### config.mk
export PLATFORM = asap7
export DESIGN_NAME = wb_pipe_buf_flat
export DESIGN_NICKNAME = d
export VERILOG_FILES = /design/src/rtl/wb_pipe_buf_if.sv /design/src/rtl/wb_pipe_buf.sv /design/src/flat_wrapper.sv
export SDC_FILE = /design/constraint.sdc
export NUM_CORES = 1
export LEC_CHECK = 0
export ABC_AREA = 1
export BUFFER_PORTS_ARGS = -buffer_cell BUFx4_ASAP7_75t_R
export CORE_MARGIN = 1
export CORE_UTILIZATION = 50
export CORNER = TC
export DETAILED_ROUTE_END_ITERATION = 16
export GPL_TIMING_DRIVEN = 1
export PLACE_DENSITY = 0.84
export SLEW_MARGIN = 15
export SYNTH_ARGS = -nofsm -noshare
export SYNTH_HDL_FRONTEND = slang
export SYNTH_SLANG_ARGS = --single-unit
### constraint.sdc
# times in ps, capacitances in fF
create_clock -name clk_i -period 220 [get_ports clk_i]
set_input_delay 22 -clock clk_i [delete_from_list [all_inputs] [get_ports clk_i]]
set_output_delay 22 -clock clk_i [all_outputs]
set_load 2 [all_outputs]
### src/rtl/wb_pipe_buf_if.sv
// wb_pipe_buf_if: bus bundle for the writeback pipeline register.
// Signal names are seen from the buffer's side (_i into the buffer, _o out of it).
//   flush_i                          : drop all buffered entries
//   in_valid_i / in_ready_o          : upstream (memory stage) handshake
//   in_rd_addr_i, in_rd_wr_en_i,
//   in_rd_wr_data_i                  : upstream entry
//   out_valid_o / out_ready_i        : downstream (register-file port) handshake
//   rd_addr_o, rd_wr_en_o,
//   rd_wr_data_o                     : head entry
//   fwd_rs{1,2}_*                    : decode-stage forwarding lookups, present
//                                      only when WB_FWD_EN is defined
// Modports: slave = the buffer, master = the surrounding pipeline.
interface wb_pipe_buf_if #(
  parameter int XLEN = 32,
  parameter int REGN = 5
);
  logic            flush_i;
  logic            in_valid_i;
  logic            in_ready_o;
  logic [REGN-1:0] in_rd_addr_i;
  logic            in_rd_wr_en_i;
  logic [XLEN-1:0] in_rd_wr_data_i;
  logic            out_valid_o;
  logic            out_ready_i;
  logic [REGN-1:0] rd_addr_o;
  logic            rd_wr_en_o;
  logic [XLEN-1:0] rd_wr_data_o;
`ifdef WB_FWD_EN
  logic [REGN-1:0] fwd_rs1_addr_i;
  logic [REGN-1:0] fwd_rs2_addr_i;
  logic            fwd_rs1_hit_o;
  logic            fwd_rs2_hit_o;
  logic [XLEN-1:0] fwd_rs1_data_o;
  logic [XLEN-1:0] fwd_rs2_data_o;
`endif

  modport slave (
    input  flush_i, in_valid_i, in_rd_addr_i, in_rd_wr_en_i, in_rd_wr_data_i, out_ready_i,
`ifdef WB_FWD_EN
    input  fwd_rs1_addr_i, fwd_rs2_addr_i,
    output fwd_rs1_hit_o, fwd_rs2_hit_o, fwd_rs1_data_o, fwd_rs2_data_o,
`endif
    output in_ready_o, out_valid_o, rd_addr_o, rd_wr_en_o, rd_wr_data_o
  );

  modport master (
    output flush_i, in_valid_i, in_rd_addr_i, in_rd_wr_en_i, in_rd_wr_data_i, out_ready_i,
`ifdef WB_FWD_EN
    output fwd_rs1_addr_i, fwd_rs2_addr_i,
    input  fwd_rs1_hit_o, fwd_rs2_hit_o, fwd_rs1_data_o, fwd_rs2_data_o,
`endif
    input  in_ready_o, out_valid_o, rd_addr_o, rd_wr_en_o, rd_wr_data_o
  );
endinterface

### src/rtl/wb_pipe_buf.sv
// wb_pipe_buf: writeback pipeline register with a two-entry skid buffer.
// Carries rd address / write enable / write data from the memory stage to the
// register-file write port. in_ready_o comes straight from a flop, so there is
// no combinational path from out_ready_i back to the memory stage.
// Ports:
//   clk_i    : clock, rising edge
//   rst_n_i  : synchronous active-low reset
//   bus      : wb_pipe_buf_if.slave (handshakes, entry fields, flush, fwd)
// Optional feature macro: WB_FWD_EN adds combinational forwarding lookups.
module wb_pipe_buf #(
  parameter int XLEN = 32,
  parameter int REGN = 5
) (
  input  logic        clk_i,
  input  logic        rst_n_i,
  wb_pipe_buf_if.slave bus
);
  typedef struct packed {
    logic [REGN-1:0] addr;
    logic            wr_en;
    logic [XLEN-1:0] data;
  } ent_t;

  typedef enum logic [1:0] {EMPTY, ONE, FULL} state_e;

  state_e state_q;
  ent_t   head_q, skid_q, in_e;
  logic   in_ready_q;
  logic   accept, pop;

  // Writes to x0 are neutralised at capture; address and data pass unchanged.
  assign in_e.addr  = bus.in_rd_addr_i;
  assign in_e.wr_en = bus.in_rd_wr_en_i & (|bus.in_rd_addr_i);
  assign in_e.data  = bus.in_rd_wr_data_i;

  assign accept = bus.in_valid_i & in_ready_q;
  assign pop    = (state_q != EMPTY) & bus.out_ready_i;

  always_ff @(posedge clk_i) begin
    if (!rst_n_i) begin
      state_q    <= EMPTY;
      in_ready_q <= 1'b1;
      head_q     <= '0;
      skid_q     <= '0;
    end else if (bus.flush_i) begin
      // Data/address regs hold; only validity and write enables are killed.
      state_q      <= EMPTY;
      in_ready_q   <= 1'b1;
      head_q.wr_en <= 1'b0;
      skid_q.wr_en <= 1'b0;
    end else begin
      case (state_q)
        EMPTY: if (accept) begin
          head_q  <= in_e;
          state_q <= ONE;
        end
        ONE: begin
          if (accept && pop) begin
            head_q <= in_e;
          end else if (accept) begin
            skid_q     <= in_e;
            state_q    <= FULL;
            in_ready_q <= 1'b0;
          end else if (pop) begin
            state_q <= EMPTY;
          end
        end
        FULL: if (pop) begin
          head_q     <= skid_q;
          state_q    <= ONE;
          in_ready_q <= 1'b1;
        end
        default: begin
          state_q    <= EMPTY;
          in_ready_q <= 1'b1;
        end
      endcase
    end
  end

  assign bus.in_ready_o   = in_ready_q;
  assign bus.out_valid_o  = (state_q != EMPTY);
  assign bus.rd_addr_o    = head_q.addr;
  assign bus.rd_wr_en_o   = head_q.wr_en;
  assign bus.rd_wr_data_o = head_q.data;

`ifdef WB_FWD_EN
  logic head_live, skid_live;
  assign head_live = (state_q != EMPTY) & head_q.wr_en;
  assign skid_live = (state_q == FULL)  & skid_q.wr_en;

  // Skid holds the younger entry, so it wins when both match.
  function automatic logic [XLEN:0] lookup(input logic [REGN-1:0] a,
                                           input logic hl, input logic sl,
                                           input ent_t h, input ent_t s);
    logic [XLEN:0] r;
    r = '0;
    if (a != '0) begin
      if (sl && s.addr == a)      r = {1'b1, s.data};
      else if (hl && h.addr == a) r = {1'b1, h.data};
    end
    return r;
  endfunction

  logic [XLEN:0] lk1, lk2;
  assign lk1 = lookup(bus.fwd_rs1_addr_i, head_live, skid_live, head_q, skid_q);
  assign lk2 = lookup(bus.fwd_rs2_addr_i, head_live, skid_live, head_q, skid_q);
  assign bus.fwd_rs1_hit_o  = lk1[XLEN];
  assign bus.fwd_rs1_data_o = lk1[XLEN-1:0];
  assign bus.fwd_rs2_hit_o  = lk2[XLEN];
  assign bus.fwd_rs2_data_o = lk2[XLEN-1:0];
`endif
endmodule

### src/flat_wrapper.sv
// flat-port wrapper written by rule: the top's interface ports become plain ports
module wb_pipe_buf_flat 
#(
  parameter int XLEN = 32,
  parameter int REGN = 5
)
  (clk_i, rst_n_i, bus_flush_i, bus_in_valid_i, bus_in_rd_addr_i, bus_in_rd_wr_en_i, bus_in_rd_wr_data_i, bus_out_ready_i, bus_in_ready_o, bus_out_valid_o, bus_rd_addr_o, bus_rd_wr_en_o, bus_rd_wr_data_o);
  wb_pipe_buf_if #(.XLEN(XLEN), .REGN(REGN)) bus_i ();
  input  logic clk_i;
  input  logic rst_n_i;
  input wire logic [$bits(bus_i.flush_i)-1:0] bus_flush_i;
  input wire logic [$bits(bus_i.in_valid_i)-1:0] bus_in_valid_i;
  input wire logic [$bits(bus_i.in_rd_addr_i)-1:0] bus_in_rd_addr_i;
  input wire logic [$bits(bus_i.in_rd_wr_en_i)-1:0] bus_in_rd_wr_en_i;
  input wire logic [$bits(bus_i.in_rd_wr_data_i)-1:0] bus_in_rd_wr_data_i;
  input wire logic [$bits(bus_i.out_ready_i)-1:0] bus_out_ready_i;
  output wire logic [$bits(bus_i.in_ready_o)-1:0] bus_in_ready_o;
  output wire logic [$bits(bus_i.out_valid_o)-1:0] bus_out_valid_o;
  output wire logic [$bits(bus_i.rd_addr_o)-1:0] bus_rd_addr_o;
  output wire logic [$bits(bus_i.rd_wr_en_o)-1:0] bus_rd_wr_en_o;
  output wire logic [$bits(bus_i.rd_wr_data_o)-1:0] bus_rd_wr_data_o;
  assign bus_i.flush_i = bus_flush_i;
  assign bus_i.in_valid_i = bus_in_valid_i;
  assign bus_i.in_rd_addr_i = bus_in_rd_addr_i;
  assign bus_i.in_rd_wr_en_i = bus_in_rd_wr_en_i;
  assign bus_i.in_rd_wr_data_i = bus_in_rd_wr_data_i;
  assign bus_i.out_ready_i = bus_out_ready_i;
  assign bus_in_ready_o = bus_i.in_ready_o;
  assign bus_out_valid_o = bus_i.out_valid_o;
  assign bus_rd_addr_o = bus_i.rd_addr_o;
  assign bus_rd_wr_en_o = bus_i.rd_wr_en_o;
  assign bus_rd_wr_data_o = bus_i.rd_wr_data_o;
  wb_pipe_buf #(.XLEN(XLEN), .REGN(REGN)) u_core (.clk_i(clk_i), .rst_n_i(rst_n_i), .bus(bus_i));
endmodule
### asap7_excerpts/config.mk
# From asap7/config.mk (excerpt)
# A value set with ?= is a default, which the design's own settings replace.
export DONT_USE_CELLS          = *x1p*_ASAP7* *xp*_ASAP7*
export DONT_USE_CELLS          += SDF* ICG*
export IO_PLACER_H             ?= M4
export IO_PLACER_V             ?= M5
export PLACE_DENSITY ?= 0.60
export MIN_ROUTING_LAYER       ?= M2
export MIN_CLK_ROUTING_LAYER   ?= M4
export MAX_ROUTING_LAYER       ?= M7
### asap7_excerpts/tech.lef
# From asap7/lef/asap7_tech_1x_201209.lef (excerpt)
LAYER M1
  TYPE ROUTING ;
  DIRECTION VERTICAL ;
  PITCH 0.036 ;
  WIDTH 0.018 ;
END M1
LAYER M2
  TYPE ROUTING ;
  DIRECTION HORIZONTAL ;
  WIDTH 0.018 ;
  PITCH 0.045 0.036 ;
END M2
LAYER M3
  TYPE ROUTING ;
  DIRECTION VERTICAL ;
  PITCH 0.036 ;
  WIDTH 0.018 ;
END M3
LAYER M4
  TYPE ROUTING ;
  DIRECTION HORIZONTAL ;
  PITCH 0.048 ;
  WIDTH 0.024 ;
END M4
LAYER M5
  TYPE ROUTING ;
  DIRECTION VERTICAL ;
  PITCH 0.048 ;
  WIDTH 0.024 ;
END M5
LAYER M6
  TYPE ROUTING ;
  DIRECTION HORIZONTAL ;
  PITCH 0.064 ;
  WIDTH 0.032 ;
END M6
LAYER M7
  TYPE ROUTING ;
  DIRECTION VERTICAL ;
  PITCH 0.064 ;
  WIDTH 0.032 ;
  TYPE ROUTING ;
  DIRECTION VERTICAL ;
END M7
# From asap7/lef/asap7sc7p5t_28_R_1x_220121a.lef (excerpt)
SITE asap7sc7p5t
  CLASS CORE ;
  SIZE 0.054 BY 0.270 ;
END asap7sc7p5t
### asap7_excerpts/setRC.tcl
# From asap7/setRC.tcl (excerpt)
# kohm/um and fF/um, for estimates until the routed wires are extracted.
set_layer_rc -layer M2 -resistance 4.62311E-02 -capacitance 1.84542E-01
set_layer_rc -layer M3 -resistance 3.63251E-02 -capacitance 1.53955E-01
set_layer_rc -layer M4 -resistance 2.03083E-02 -capacitance 1.89434E-01
set_layer_rc -layer M5 -resistance 1.93005E-02 -capacitance 1.71593E-01
set_layer_rc -layer M6 -resistance 1.18619E-02 -capacitance 1.76146E-01
set_layer_rc -layer M7 -resistance 1.25311E-02 -capacitance 1.47030E-01
set_wire_rc -signal -resistance 3.23151E-02 -capacitance 1.73323E-01
set_wire_rc -clock -resistance 5.13971E-02 -capacitance 1.44549E-01
### asap7_excerpts/cells.lib
/* An excerpt, not the whole library; the values are those that the flow read. Cells: for some kinds
   of gate, the type with the most instances after synthesis of run 1. Some cells of the worst setup
   path after layout of run 1 are included. Some of that path's arcs have their delay table, in
   full. Further tables are examples, with their first few index points only. Units and nominal
   conditions, the same in each file, are given once. Everything else is left out. */
/* asap7/lib/NLDM/asap7sc7p5t_AO_RVT_TT_nldm_211120.lib.gz */
library (asap7sc7p5t_AO_RVT_TT_nldm_211120) {
  delay_model : table_lookup;
  capacitive_load_unit (1,ff);
  leakage_power_unit : "1pW";
  time_unit : "1ps";
  voltage_unit : "1V";
  nom_temperature : 25;
  nom_voltage : 0.7;
  operating_conditions (PVT_0P7V_25C) {
    process : 1;
    temperature : 25;
    voltage : 0.7;
  }
  cell (AOI21x1_ASAP7_75t_R) {
    area : 0.11664;
    leakage_power () {
      value : 126.959;
    }
    pin (Y) {
      direction : output;
      function : "(!A1 * !B) + (!A2 * !B)";
    }
    pin (A1) {
      direction : input;
      capacitance : 1.11252;
    }
    pin (A2) {
      direction : input;
      capacitance : 0.963289;
    }
    pin (B) {
      direction : input;
      capacitance : 1.13437;
    }
  }
}
/* asap7/lib/NLDM/asap7sc7p5t_INVBUF_RVT_TT_nldm_220122.lib.gz */
library (asap7sc7p5t_INVBUF_RVT_TT_nldm_211120) {
  cell (INVx1_ASAP7_75t_R) {
    area : 0.04374;
    leakage_power () {
      value : 51.1588;
    }
    pin (Y) {
      direction : output;
      function : "!A";
    }
    pin (A) {
      direction : input;
      capacitance : 0.619928;
    }
  }
}
/* asap7/lib/NLDM/asap7sc7p5t_OA_RVT_TT_nldm_211120.lib.gz */
library (asap7sc7p5t_OA_RVT_TT_nldm_211120) {
  power_lut_template (power_template_7x7_x1) {
    variable_1 : input_transition_time;
    variable_2 : total_output_net_capacitance;
  }
  cell (OAI21x1_ASAP7_75t_R) {
    area : 0.11664;
    leakage_power () {
      value : 140.085;
    }
    pin (Y) {
      direction : output;
      function : "(!A1 * !A2) + (!B)";
      internal_power () {
        related_pin : "B";
        when : "(!A1 * A2)";
        rise_power (power_template_7x7_x1) {
          index_1 ("5, 10, 20");
          index_2 ("0.72, 1.44, 2.88");
          values ( \
            "0.340016, 0.343668, 0.349536", \
            "0.330112, 0.336726, 0.33913", \
            "0.325808, 0.327741, 0.335366" \
          );
        }
      }
    }
    pin (A1) {
      direction : input;
      capacitance : 1.1124;
    }
    pin (A2) {
      direction : input;
      capacitance : 0.952497;
    }
    pin (B) {
      direction : input;
      capacitance : 1.25069;
    }
  }
}
/* asap7/lib/NLDM/asap7sc7p5t_SEQ_RVT_TT_nldm_220123.lib */
library (asap7sc7p5t_SEQ_RVT_TT_nldm_220123) {
  power_lut_template (passive_power_template_7x1) {
    variable_1 : input_transition_time;
  }
  cell (DFFHQNx1_ASAP7_75t_R) {
    area : 0.2916;
    leakage_power () {
      value : 229.737;
    }
    pin (QN) {
      direction : output;
      function : "IQN";
    }
    pin (CLK) {
      direction : input;
      capacitance : 0.474736;
      internal_power () {
        when : "(!D * !QN)";
        fall_power (passive_power_template_7x1) {
          index_1 ("5, 10");
          values ( \
            "0.573837, 0.570405" \
          );
        }
      }
    }
    pin (D) {
      direction : input;
      capacitance : 0.558822;
    }
    ff (IQN,IQNN) {
      clocked_on : "CLK";
      next_state : "!D";
    }
  }
}
/* asap7/lib/NLDM/asap7sc7p5t_SIMPLE_RVT_TT_nldm_211120.lib.gz */
library (asap7sc7p5t_SIMPLE_RVT_TT_nldm_211120) {
  lu_table_template (delay_template_7x7_x1) {
    variable_1 : input_net_transition;
    variable_2 : total_output_net_capacitance;
  }
  cell (NAND3x1_ASAP7_75t_R) {
    area : 0.16038;
    pin (Y) {
      direction : output;
      function : "(!A) + (!B) + (!C)";
      timing () {
        related_pin : "C";
        timing_sense : negative_unate;
        timing_type : combinational;
        cell_rise (delay_template_7x7_x1) {
          index_1 ("5, 10, 20, 40, 80, 160, 320");
          index_2 ("0.72, 1.44, 2.88, 5.76, 11.52, 23.04, 46.08");
          values ( \
            "14.3308, 17.3499, 23.2327, 34.827, 57.7719, 103.452, 194.66", \
            "15.9856, 19.0814, 24.9986, 36.5961, 59.5413, 105.156, 196.358", \
            "19.6811, 22.6392, 28.6298, 40.2917, 63.1723, 108.762, 199.952", \
            "26.6235, 30.1082, 36.1532, 47.869, 70.7125, 116.105, 207.285", \
            "36.7988, 41.532, 49.5741, 63.0494, 86.2338, 131.619, 222.094", \
            "51.4997, 57.6009, 69.02, 86.9376, 115.85, 161.586, 252.405", \
            "73.8388, 82.1923, 96.8506, 121.216, 160.537, 220.187, 313.753" \
          );
        }
      }
    }
    pin (A) {
      direction : input;
      capacitance : 1.29358;
    }
    pin (B) {
      direction : input;
      capacitance : 1.26033;
    }
    pin (C) {
      direction : input;
      capacitance : 1.208;
    }
  }
  cell (NOR2x2_ASAP7_75t_R) {
    area : 0.1458;
    pin (Y) {
      direction : output;
      function : "(!A * !B)";
      timing () {
        related_pin : "B";
        timing_sense : negative_unate;
        timing_type : combinational;
        cell_fall (delay_template_7x7_x1) {
          index_1 ("5, 10, 20, 40, 80, 160, 320");
          index_2 ("1.44, 2.88, 5.76, 11.52, 23.04, 46.08, 92.16");
          values ( \
            "7.57852, 10.0167, 14.8267, 24.2517, 43.0262, 80.4816, 155.398", \
            "9.17407, 11.6296, 16.5004, 25.9813, 44.7766, 82.1907, 157.094", \
            "11.8038, 14.945, 20.0166, 29.4381, 48.2054, 85.619, 160.568", \
            "15.4181, 19.7415, 26.3428, 36.6075, 55.2911, 92.6431, 167.442", \
            "20.3562, 26.1443, 35.2838, 48.8873, 69.9344, 107.437, 181.927", \
            "27.1927, 35.0518, 47.4939, 66.1956, 94.2054, 136.107, 210.979", \
            "36.7279, 47.3142, 63.9741, 89.743, 127.333, 184.934, 269.099" \
          );
        }
      }
    }
    pin (A) {
      direction : input;
      capacitance : 1.93079;
    }
    pin (B) {
      direction : input;
      capacitance : 2.05083;
    }
  }
}
# Cells and area after synthesis of run 1, for the excerpt's cell types

Cells by type:

| cell                          | count | area (um^2) |
|---|---|---|
| OAI21x1                       | 150   | 17.496 |
| INVx1                         | 84    | 3.674 |
| AOI21x1                       | 81    | 9.448 |
| DFFHQNx1                      | 79    | 23.036 |
| NAND3x1                       | 75    | 12.028 |
| NOR2x2                        | 1     | 0.146 |
| types not in the excerpt (17) | 83    | 7.946 |
| all cells                     | 553   | 73.775 |

# Slew, load and delay along the final worst setup path of run 1

With extracted wires. A load is pins plus wire; the timer also models wire resistance, so a delay can differ from the table's value at that load.

Path kind: register to register
Launch clock arrival: 64.2 ps

Arcs:

| cell     | timing arc | transitions  | wire delay to the input (ps) | input transition (ps) | output load (fF) | cell delay (ps) |
|---|---|---|---|---|---|---|
| DFFHQNx2 | CLK to QN  | rise to fall | 0.0                          | 24.0                  | 4.87             | 75.4 |
| BUFx6f   | A to Y     | fall to fall | 0.6                          | 39.5                  | 3.11             | 27.2 |
| INVx5    | A to Y     | fall to rise | 0.3                          | 9.4                   | 4.20             | 8.7 |
| NOR2x2   | B to Y     | rise to fall | 0.2                          | 10.4                  | 2.52             | 11.1 |
| INVx3    | A to Y     | fall to rise | 0.2                          | 14.3                  | 3.42             | 11.5 |
| BUFx16f  | A to Y     | rise to rise | 0.1                          | 13.9                  | 44.51            | 23.3 |
| OAI21x1  | A2 to Y    | rise to fall | 25.1                         | 83.8                  | 1.57             | 22.6 |
| NAND3x1  | C to Y     | fall to rise | 0.2                          | 25.6                  | 1.12             | 23.3 |
| AOI21x1  | A2 to Y    | rise to fall | 0.1                          | 25.9                  | 0.75             | 11.9 |

Data arrival time: 306.2 ps
Required time: 279.4 ps
Slack: -26.8 ps

==> summary.md, run 1 <==
| Metric | Value |
|---|---|
| GR Overflow Total | 0 |
| Hold/Removal Path Class | in2reg |
| Final instance area | 90.3 µm² |
| WL M4 | 122 µm |
| M3 wire len | 758 µm |
| DIE AREA | 200 µm² |
| Syn Area/Cell | 0.133 µm² |
| Mapped Nets | 596 |
| Placed Area | 83.8 µm² |
| WP data required | 279 ps |
| Clock Tree Buf Depth | 2 |
| Clk_skew | 3.76 ps |
| Unrepaired setup endpoints after global routing | yes |
| Synth Instances | 553 |
| Initial core utilization | 51.3% |
| Final net count | 713 |
| Final min period | 247 ps |
| Post-Synthesis Cell Area | 73.8 µm² |
| Slowest library cell on the worst path | DFFHQNx2 |
| Crit-path max FO | 38 |
| GP Congestion | 0.550 |
| Pin count of the biggest net entering global routing | 42 |
| First-pass GRT wire length | 2360 µm |
| Reg clk slew, reported paths | 25 ps |
| H-Tree Depth | 3 |
| Total track usage | 9.28% |
| Row count | 44 |
| Failing checks | negative setup slack |
| Register bit total from synthesis | 79 |
| Io pins | 83 |
| Die Wd | 14.1 µm |
| Area delta synth->final | 22.4% |
| Max-slew violations | 0 |
| Avg Vias per Cell | 6.85 |
| Max-slew headroom | 64.8% |
| Final Hold Viols | 0 |
| Post-route non-filler standard cell count | 762 |
| CTS tree | built |
| Final setup vio count | 72 |
| Fmax | 4050 MHz |
| DRC Markers | 0 |
| Worst slew pin tran | 113 ps |
| Setup CP Type | reg2reg |
| Part of the cycle the worst path needs | 112% |
| Die H | 14.1 µm |
| Dpl hpwl | 1010 µm |
| DRT Pass-1 Iters | 6 |
| Share of layout cells above drive strength 1 | 28.9% |
| DRT antenna net count | 0 |
| Leak | 80.6 nW |
| Number of max-cap violations | 0 |
| YS warnings | 1 |
| Crit path capture type | flip-flop |
| Core area | 144 µm² |
| Startpoint Class | flip-flop |
| Pwr dens | 10500 nW/µm² |
| Iter 0 DRT Violations | 95 |
| Number of cells in the design after placement | 701 |
| CTS Buf Count | 9 |
| Post-synth cell types | 23 |
| # diodes | 0 |
| Number of port buffers | 82 |
| Clock Latency Late Sink | 65 ps |
| WL/cell | 1.90 µm |
| Root Driver | BUFx4 |
| Number of global-route vias before repair | 5081 |
| Largest stage delay, worst path | 75 ps |
| Critical Path AT | 306 ps |
| Setup WS post-layout | -26.8 ps |
| M2 WL | 517 µm |
| Routed WL | 1450 µm |
| Peak supply drop | 3420 µV |
| Seq/Total Area, Yosys | 31.2% |
| Status | finished, violations left |
| Vias | 5219 |
| CP cell instances | BUFx6f > INVx5 > NOR2x2 > INVx3 > BUFx16f > OAI21x1 > NAND3x1 > AOI21x1 |
| Clock net sink count | 79 |
## cell type report
class,count,area (µm²)
inverters,88,4.04
flip-flops and latches,79,23.1
clock inverters,2,0.146
repair buffers,161,16.7
well taps,88,2.57
fillers,703,53.4
clock buffers,13,1.47
multi-input cells,331,42.3
## sequential cells by signal, indices dropped and copies added, names as in the netlist
register and count:
u_core.bus.rd_wr_data_o 32, u_core.state_q 2, u_core.bus.rd_addr_o 5, u_core.bus.in_ready_o 1, u_core.skid_q 38, u_core.bus.rd_wr_en_o 1
## per-stage QoR
step	util (%)	setup TNS (ps)	setup WS (ps)	hold WS, ps	total power, mW
2_1_floorplan	-	-282	-10.9	33.5	0.612
3_3_place_gp	58.3	-639	-11.7	58.7	0.669
3_5_place_dp	58.3	-800	-13.3	59.4	0.671
4_1_cts	62.0	-322	-11.7	2.52	0.942
5_1_grt	62.8	-1269	-27.6	1.18	0.974
6_report	62.8	-870	-26.8	5.41	0.946
## cell usage after synthesis
cell type  number  share of area [%]
AND2x2          1               0.12
AND3x1          1               0.12
AO21x1          3               0.36
AOI211x1        1               0.24
AOI21x1        81                 13
BUFx2          32                3.2
BUFx3           4               0.47
BUFx4           2               0.28
BUFx4f          7                1.1
BUFx6f         10                2.0
DFFHQNx1       79                 31
INVx1          84                5.0
INVx2           2               0.16
INVx3           2               0.20
MAJx2           1               0.18
NAND2x1         8               0.95
NAND3x1        75                 16
NAND3x2         1               0.40
NOR2x1          6               0.71
NOR2x2          1               0.20
NOR3x1          1               0.22
OA21x2          1               0.14
OAI21x1       150                 24
## path summary, 6_finish.rpt
| path | from | end | slack [ps] | cells past startpoint |
|---|---|---|---|---|
| worst min register to register | u_core.skid_q[32]$_SDFFE_PP0P_ | u_core.skid_q[32]$_SDFFE_PP0P_ | 60 | 1 |
| worst max-delay path | u_core.state_q[0]$_SDFFE_PP0P_ | u_core.bus.rd_wr_data_o[9]$_SDFFE_PN0P_ | -27 | 8 |
| worst max register to register | u_core.state_q[0]$_SDFFE_PP0P_ | u_core.bus.rd_wr_data_o[9]$_SDFFE_PN0P_ | -27 | 8 |
| worst min-delay path | bus_flush_i | u_core.bus.rd_wr_en_o$_SDFFE_PP0P_ | 5 | 4 |
## worst max-delay path: cells and delay by family, from the launching register on
kind / cells / cell delay [ps]
AO/OA/AOI/OAI: 2 / 35
buffers and inverters: 4 / 71
flip-flops: 1 / 75
AND/OR/NAND/NOR: 2 / 34
## placed cells by master, fill, tap and decap left out, drive strengths merged
| cell type | Yosys | routed |
|---|---|---|
| AO21 | 3 | 3 |
| NOR2 | 7 | 7 |
| DFFHQN | 79 | 79 |
| AND2 | 1 | 1 |
| NAND2 | 8 | 8 |
| OAI21 | 150 | 150 |
| OA21 | 1 | 1 |
| NAND3 | 76 | 76 |
| AOI211 | 1 | 1 |
| AOI21 | 81 | 81 |
| AND3 | 1 | 1 |
| MAJ | 1 | 1 |
| INV | 88 | 90 |
| NOR3 | 1 | 1 |
| BUF | 55 | 174 |
## timing repair
item,in CTS,in global routing
endpoints found under the setup margin,78,77
gates cloned,1,3
hold endpoints to repair,39,0
pin swaps,1,2
setup buffers,3,1
hold buffers,38,0
gates resized for setup,14,15
## metal layers
| layer | track usage (%) | vias to the layer above | share of wire (%) |
|---|---|---|---|
| M2 | 19.6 | 2845 | 36 |
| M1 | - | 2063 | - |
| M3 | 19.9 | 254 | 52 |
| M7 | 0 | - | 0 |
| M6 | 0 | 0 | 0 |
| M4 | 2.20 | 57 | 8.4 |
| M5 | 3.28 | 0 | 3.7 |
## report_power, final
part           leakage [nW]  total (mW)  internal (mW)  switching, mW
Combinational          61.1       0.231         0.0932          0.138
Sequential             17.5       0.445          0.440        0.00473
Clock                  1.94       0.271          0.121          0.150
## kinds of logic (layout without fill, tap and decap cells)
group / after synthesis / after routing / share of synthesized area (%)
AOI/OAI and AO/OA: 236 / 236 / 37.3
buffers and inverters: 143 / 264 / 12.3
and+or+nand+nor: 94 / 94 / 19.0
adders and majority gates: 1 / 1 / 0.178
DFF: 79 / 79 / 31.2
Note: power is estimated with default switching activity, not from simulation.
==> run 2: changes to the inputs <==
--- a/config.mk
+++ b/config.mk
@@ -8,11 +8,11 @@
 export ABC_AREA = 1
 export BUFFER_PORTS_ARGS = -buffer_cell BUFx4_ASAP7_75t_R
 export CORE_MARGIN = 1
-export CORE_UTILIZATION = 50
+export CORE_UTILIZATION = 34
 export CORNER = TC
 export DETAILED_ROUTE_END_ITERATION = 16
 export GPL_TIMING_DRIVEN = 1
-export PLACE_DENSITY = 0.84
+export PLACE_DENSITY = 0.65
 export SLEW_MARGIN = 15
 export SYNTH_ARGS = -nofsm -noshare
 export SYNTH_HDL_FRONTEND = slang
==> run 2 against run 1 <==
Register-to-register slack better by 5 ps. Global-route usage is 2.0 points lower. Power up 3.4%. The run still ends with negative setup slack unresolved. Highest routed layer unchanged. Largest cell class unchanged.
==> summary.md, run 2 (synthesized netlist as in run 1, its figures left out) <==
| Metric | Value |
|---|---|
| Status | finished, violations left (unchanged) |
| Failing checks | negative setup slack (unchanged) |
| CTS tree | built (unchanged) |
| Number of global-route vias before repair | 5215 (was 5081) |
| Clock Latency Late Sink | 64 ps (was 65 ps) |
| Worst Hold Endpoint | u_core.skid_q[10]$_SDFFE_PN0P_ (was u_core.bus.rd_wr_en_o$_SDFFE_PP0P_) |
| Iter 0 DRT Violations | 94 (was 95) |
| Leak | 92.9 nW (was 80.6 nW) |
| Clock Tree Buf Depth | 2 (unchanged) |
| Reg clk slew, reported paths | 25 ps (about the same) |
| Die Wd | 16.7 µm (was 14.1 µm) |
| Crit-path max FO | 37 (was 38) |
| Root Driver | BUFx4 (unchanged) |
| Number of max-cap violations | 0 (unchanged) |
| Number of port buffers | 82 (unchanged) |
| Total chip power | 0.979 mW (was 0.946 mW) |
| Most common cell after layout, fill and taps aside | OAI21x1 (unchanged) |
| FILL cells | 976 (was 703) |
| Routed WL | 1630 µm (was 1450 µm) |
| Startpoint Class | flip-flop (unchanged) |
| # diodes | 0 (unchanged) |
| DRT antenna net count | 0 (unchanged) |
| Area delta synth->final | 33.8% (was 22.4%) |
| Critical Path AT | 301 ps (was 306 ps) |
| FF-to-FF setup slack | -22 ps (was -27 ps) |
| Crit path capture type | flip-flop (unchanged) |
| Setup WS post-layout | -21.9 ps (was -26.8 ps) |
| Final net count | 735 (was 713) |
| Fmax | 4130 MHz (was 4050 MHz) |
| Share of layout cells above drive strength 1 | 35.4% (was 28.9%) |
| Die H | 16.7 µm (was 14.1 µm) |
| Most frequent cells in the layout | 150 x OAI21x1, 90 x BUFx4, 82 x INVx1 (unchanged) |
| Final min period | 242 ps (was 247 ps) |
| Largest Register | u_core.skid_q (unchanged) |
| H-Tree Depth | 3 (unchanged) |
| Row count | 54 (was 44) |
| Setup CP Type | reg2reg (unchanged) |
| Max-slew headroom | 53.7% (was 64.8%) |
| GP Congestion | 0.528 (was 0.550) |
| Peak supply drop | 3660 µV (was 3420 µV) |
| Vias | 5262 (was 5219) |
| Pwr dens | 9920 nW/µm² (was 10500 nW/µm²) |
| Final setup vio count | 77 (was 72) |
| Reg-to-Reg End | u_core.bus.rd_wr_data_o[14]$_SDFFE_PN0P_ (was u_core.bus.rd_wr_data_o[9]$_SDFFE_PN0P_) |
| Final instance area | 98.7 µm² (was 90.3 µm²) |
| M2 WL | 594 µm (was 517 µm) |
| WP data required | 279 ps (about the same) |
| Clk_skew | 3.37 ps (was 3.76 ps) |
| Dpl ws | -18.4 ps (was -13.3 ps) |
| Hold path cells | 4 (unchanged) |
| Pin count of the biggest net entering global routing | 45 (was 42) |
| Placed Area | 84.9 µm² (was 83.8 µm²) |
| DRC Markers | 0 (unchanged) |
| First-pass GRT wire length | 2600 µm (was 2360 µm) |
| Part of the cycle the worst path needs | 110% (was 112%) |
| Final design utilization | 46.1% (was 62.8%) |
| Reg2reg path depth | 7 (was 8) |
| Initial core utilization | 34.4% (was 51.3%) |
| CTS Buf Count | 9 (unchanged) |
| GR Overflow Total | 0 (unchanged) |
| Total track usage | 7.27% (was 9.28%) |
| Dpl hpwl | 1090 µm (was 1010 µm) |
| Io pins | 83 (unchanged) |
| Clock net sink count | 79 (unchanged) |
| Worst slew pin tran | 148 ps (was 113 ps) |
| RR Startpoint | u_core.state_q[0]$_SDFFE_PP0P_ (unchanged) |
| Avg Vias per Cell | 6.54 (was 6.85) |
| WL M4 | 102 µm (was 122 µm) |
| DRT Pass-1 Iters | 3 (was 6) |
| Final Hold Viols | 0 (unchanged) |
| Unrepaired setup endpoints after global routing | yes (unchanged) |
| Hold_sp | bus_in_rd_wr_data_i[10] (was bus_flush_i) |
| DIE AREA | 280 µm² (was 200 µm²) |
| M3 wire len | 891 µm (was 758 µm) |
| Core area | 214 µm² (was 144 µm²) |
| Max reg flops | 38 (unchanged) |
| WL/cell | 2.03 µm (was 1.90 µm) |
| Max-slew violations | 0 (unchanged) |
| Hold/Removal Path Class | in2reg (unchanged) |
==> run 2: metal layers <==
metal / vias up / share of wire [%] / global-route usage [%]
M1: 2083 / - / -
M2: 2917 / 36 / 15.4
M3: 209 / 55 / 16.0
M4: 53 / 6.2 / 1.99
M5: 0 / 2.8 / 1.74
M6: 0 / 0 / 0
M7: - / 0 / 0
==> run 2: worst max-delay path: stages (launching register included) <==
cell,delay [ps]
DFFHQNx1,62
BUFx3,25
INVx4,9
BUFx6f,30
OAI21x1,29
OAI21x1,22
NAND3x2,22
AOI21x1,11
==> run 2: final cells by class <==
class / count / area, µm² / area share [%]
Inverter: 88 / 4.07 / 4.12
Multi-Input combinational cell: 331 / 46.0 / 46.6
Clock buffer: 14 / 1.50 / 1.52
Sequential cell: 79 / 23.1 / 23.4
Clock inverter: 2 / 0.146 / 0.148
Timing Repair Buffer: 183 / 20.8 / 21.0
Tap cell: 108 / 3.15 / 3.19
==> run 2: worst max path at each step <==
stage | start | endpoint | slack, ps | depth (start not counted)
floorplan | u_core.bus.in_ready_o$_SDFFE_PP1P_ | u_core.bus.rd_wr_data_o[23]$_SDFFE_PN0P_ | -11 | 8
global placement | u_core.state_q[1]$_SDFFE_PP0P_ | u_core.bus.rd_wr_data_o[30]$_SDFFE_PN0P_ | -13 | 6
detailed placement | u_core.state_q[1]$_SDFFE_PP0P_ | u_core.bus.rd_wr_data_o[29]$_SDFFE_PN0P_ | -18 | 6
CTS | u_core.state_q[1]$_SDFFE_PP0P_ | bus_out_valid_o | -13 | 4
global route | u_core.state_q[0]$_SDFFE_PP0P_ | u_core.bus.rd_wr_data_o[14]$_SDFFE_PN0P_ | -25 | 7
finish | u_core.state_q[0]$_SDFFE_PP0P_ | u_core.bus.rd_wr_data_o[14]$_SDFFE_PN0P_ | -22 | 7
==> run 2: report_power, final <==
part / internal, mW / leakage (nW) / switching [mW]
logic: 0.108 / 73.5 / 0.155
registers: 0.440 / 17.5 / 0.00433
clock network: 0.122 / 1.94 / 0.150
==> run 2: through the flow <==
step	cells	hold slack (ps)	setup TNS [ps]
3_3_place_gp	725	58.3	-658
5_1_grt	805	1.06	-1224
4_1_cts	801	3.45	-387
6_report	805	5.81	-862
3_5_place_dp	725	59.2	-852
2_1_floorplan	553	33.5	-282
==> run 2: timing repair <==
| action | 4_1_cts | 5_1_grt |
|---|---|---|
| pin swaps | 11 | 11 |
| hold endpoints to repair | 41 | 0 |
| endpoints found under the setup margin | 77 | 77 |
| hold buffers | 39 | 0 |
| setup buffers | 14 | 4 |
| resized for setup | 58 | 42 |
| gates cloned | 8 | 0 |
==> run 3: changes to the inputs <==
--- a/config.mk
+++ b/config.mk
@@ -11,7 +11,7 @@
 export CORE_UTILIZATION = 34
 export CORNER = TC
 export DETAILED_ROUTE_END_ITERATION = 16
-export GPL_TIMING_DRIVEN = 1
+export GPL_TIMING_DRIVEN = 0
 export PLACE_DENSITY = 0.65
 export SLEW_MARGIN = 15
 export SYNTH_ARGS = -nofsm -noshare
==> run 3 against run 2 <==
Largest power group unchanged. Clock power rose by 43%. The flow still finishes with violations (negative setup slack). Setup slack improved by 9.4 ps. Sequential share of layout area up 0.12 points. Critical path type unchanged. Power up 12%.
==> summary.md, run 3 (synthesized netlist as in run 1, its figures left out) <==
| Metric | Value |
|---|---|
| Status | finished, violations left (unchanged) |
| Failing checks | negative setup slack (unchanged) |
| Hold_sp | bus_in_rd_wr_data_i[14] (was bus_in_rd_wr_data_i[10]) |
| DRT Pass-1 Iters | 3 (unchanged) |
| DIE AREA | 280 µm² (unchanged) |
| Fmax | 4300 MHz (was 4130 MHz) |
| Number of port buffers | 80 (was 82) |
| Largest Register | u_core.skid_q (unchanged) |
| Final setup vio count | 74 (was 77) |
| Final Hold Viols | 0 (unchanged) |
| Vias | 5378 (was 5262) |
| Clock Latency Late Sink | 66 ps (was 64 ps) |
| Core area | 214 µm² (unchanged) |
| Final min period | 233 ps (was 242 ps) |
| Max-slew headroom | 66.6% (was 53.7%) |
| Number of global-route vias before repair | 5242 (was 5215) |
| Die Wd | 16.7 µm (unchanged) |
| Io pins | 83 (unchanged) |
| Worst slew pin tran | 107 ps (was 148 ps) |
| Pwr dens | 11100 nW/µm² (was 9920 nW/µm²) |
| RR Startpoint | u_core.state_q[0]$_SDFFE_PP0P_ (unchanged) |
| Area of the multi-input gates | 43.3 µm² (was 46.0 µm²) |
| FILL cells | 1064 (was 976) |
| Final instance area | 98.1 µm² (was 98.7 µm²) |
| Dpl hpwl | 1220 µm (was 1090 µm) |
| Hold/Removal Path Class | in2reg (unchanged) |
| Root Driver | BUFx4 (unchanged) |
| Routed WL | 1700 µm (was 1630 µm) |
| Row count | 54 (unchanged) |
| WL/cell | 2.05 µm (was 2.03 µm) |
| Crit path capture type | flip-flop (unchanged) |
| Setup CP Type | reg2reg (unchanged) |
| Critical Path AT | 291 ps (was 301 ps) |
| GP Congestion | 0.541 (was 0.528) |
| Final design utilization | 45.8% (was 46.1%) |
| First-pass GRT wire length | 2700 µm (was 2600 µm) |
| WP data required | 279 ps (about the same) |
| Iter 0 DRT Violations | 93 (was 94) |
| FF+latch area | 23.0 µm² (was 23.1 µm²) |
| # diodes | 0 (unchanged) |
| Most common cell after layout, fill and taps aside | OAI21x1 (unchanged) |
| Setup WS post-layout | -12.6 ps (was -21.9 ps) |
| CTS Buf Count | 9 (unchanged) |
| Initial core utilization | 34.4% (unchanged) |
| Clock net sink count | 79 (unchanged) |
| Leak | 93.5 nW (was 92.9 nW) |
| Placed Area | 85.4 µm² (was 84.9 µm²) |
| Sw Pwr | 0.311 mW (was 0.309 mW) |
| Clock Tree Buf Depth | 2 (unchanged) |
| Part of the cycle the worst path needs | 106% (was 110%) |
| Area delta synth->final | 33.0% (was 33.8%) |
| Share of layout cells above drive strength 1 | 33.9% (was 35.4%) |
| Most frequent cells in the layout | 150 x OAI21x1, 90 x BUFx4, 84 x INVx1 (was 150 x OAI21x1, 90 x BUFx4, 82 x INVx1) |
| Pin count of the biggest net entering global routing | 14 (was 45) |
| Peak supply drop | 4060 µV (was 3660 µV) |
| Clk_skew | 4.09 ps (was 3.37 ps) |
| Max-slew violations | 0 (unchanged) |
| Final net count | 755 (was 735) |
| Number of max-cap violations | 0 (unchanged) |
| Max reg flops | 38 (unchanged) |
| Reg clk slew, reported paths | 26 ps (was 25 ps) |
| Clk network pwr share | 35.5% (was 27.7%) |
| DRC Markers | 0 (unchanged) |
| Comb pwr share | 23.9% (was 26.9%) |
| Setup crit start | u_core.state_q[0]$_SDFFE_PP0P_ (unchanged) |
| GR Overflow Total | 0 (unchanged) |
| CTS tree | built (unchanged) |
| DRT antenna net count | 0 (unchanged) |
| Internal | 0.781 mW (was 0.670 mW) |
| Hold WS | 5.48 ps (was 5.81 ps) |
| H-Tree Depth | 3 (unchanged) |
| Unrepaired setup endpoints after global routing | yes (unchanged) |
| Crit-path max FO | 7 (was 37) |
| Total track usage | 7.60% (was 7.27%) |
| Avg Vias per Cell | 6.52 (was 6.54) |
| Startpoint Class | flip-flop (unchanged) |
| Power share of the sequential group | 40.6% (was 45.4%) |
| Die H | 16.7 µm (unchanged) |
| Sw frac | 28.5% (was 31.6%) |
run 3: layer usage:
metal  vias to the layer above  track usage, %  wire length [µm]  share of wire [%]
M7                           -               0                 0                  0
M6                           0               0                 0                  0
M5                           0            1.74                49                2.9
M4                          57            2.48               107                6.3
M3                         226            15.8               878                 52
M2                        2951            16.8               659                 39
M1                        2144               -                 -                  -
run 3: power by group through the flow:
| stage | combinational, mW | sequential [mW] | clock, mW |
|---|---|---|---|
| after CTS | 0.253 | 0.444 | 0.392 |
| after global routing | 0.273 | 0.444 | 0.404 |
| final | 0.261 | 0.444 | 0.387 |
| after global placement | 0.213 | 0.462 | 0 |
| after detailed placement | 0.215 | 0.462 | 0 |
| after floorplan | 0.150 | 0.462 | 0 |
run 3: per-stage QoR:
step / power (mW) / setup slack (ps) / std cells / setup TNS, ps
final: 1.09 / -12.6 / 825 / -633
after global routing: 1.12 / -20.8 / 825 / -1267
after CTS: 1.09 / -9.58 / 817 / -418
after detailed placement: 0.678 / -26.4 / 741 / -1174
after global placement: 0.675 / -24.9 / 741 / -1063
after floorplan: 0.612 / -10.9 / 553 / -282
run 3: path summary, 6_finish.rpt:
| kind | depth (start not counted) | slack (ps) | to |
|---|---|---|---|
| max reg2reg | 7 | -13 | u_core.skid_q[28]$_SDFFE_PN0P_ |
| min | 4 | 5 | u_core.skid_q[14]$_SDFFE_PN0P_ |
| min reg2reg | 1 | 60 | u_core.skid_q[32]$_SDFFE_PP0P_ |
| max | 7 | -13 | u_core.skid_q[28]$_SDFFE_PN0P_ |
run 3: area by class of cell:
cell class                      count  area share (%)
Multi-Input combinational cell    331            44.2
Sequential cell                    79            23.5
Timing Repair Buffer              148            15.2
Buffer                             55            7.19
Inverter                           88            4.07
Tap cell                          108            3.21
Clock buffer                       15            2.57
Clock inverter                      1          0.0743
run 3: timing repair:
action,in CTS,in global routing
setup buffers,15,5
gates resized for setup,50,21
pin swaps,26,5
setup endpoints to repair,63,78
hold buffers,40,1
endpoints found under the hold margin,41,1
gates cloned,5,2
run 3: critical path, cell delays in order (launching register included):
cell	delay, ps
DFFHQNx1	57
BUFx6f	24
NOR2x1	22
NAND3x2	33
INVx5	22
BUFx3	32
NAND3x1	18
AOI21x1	12
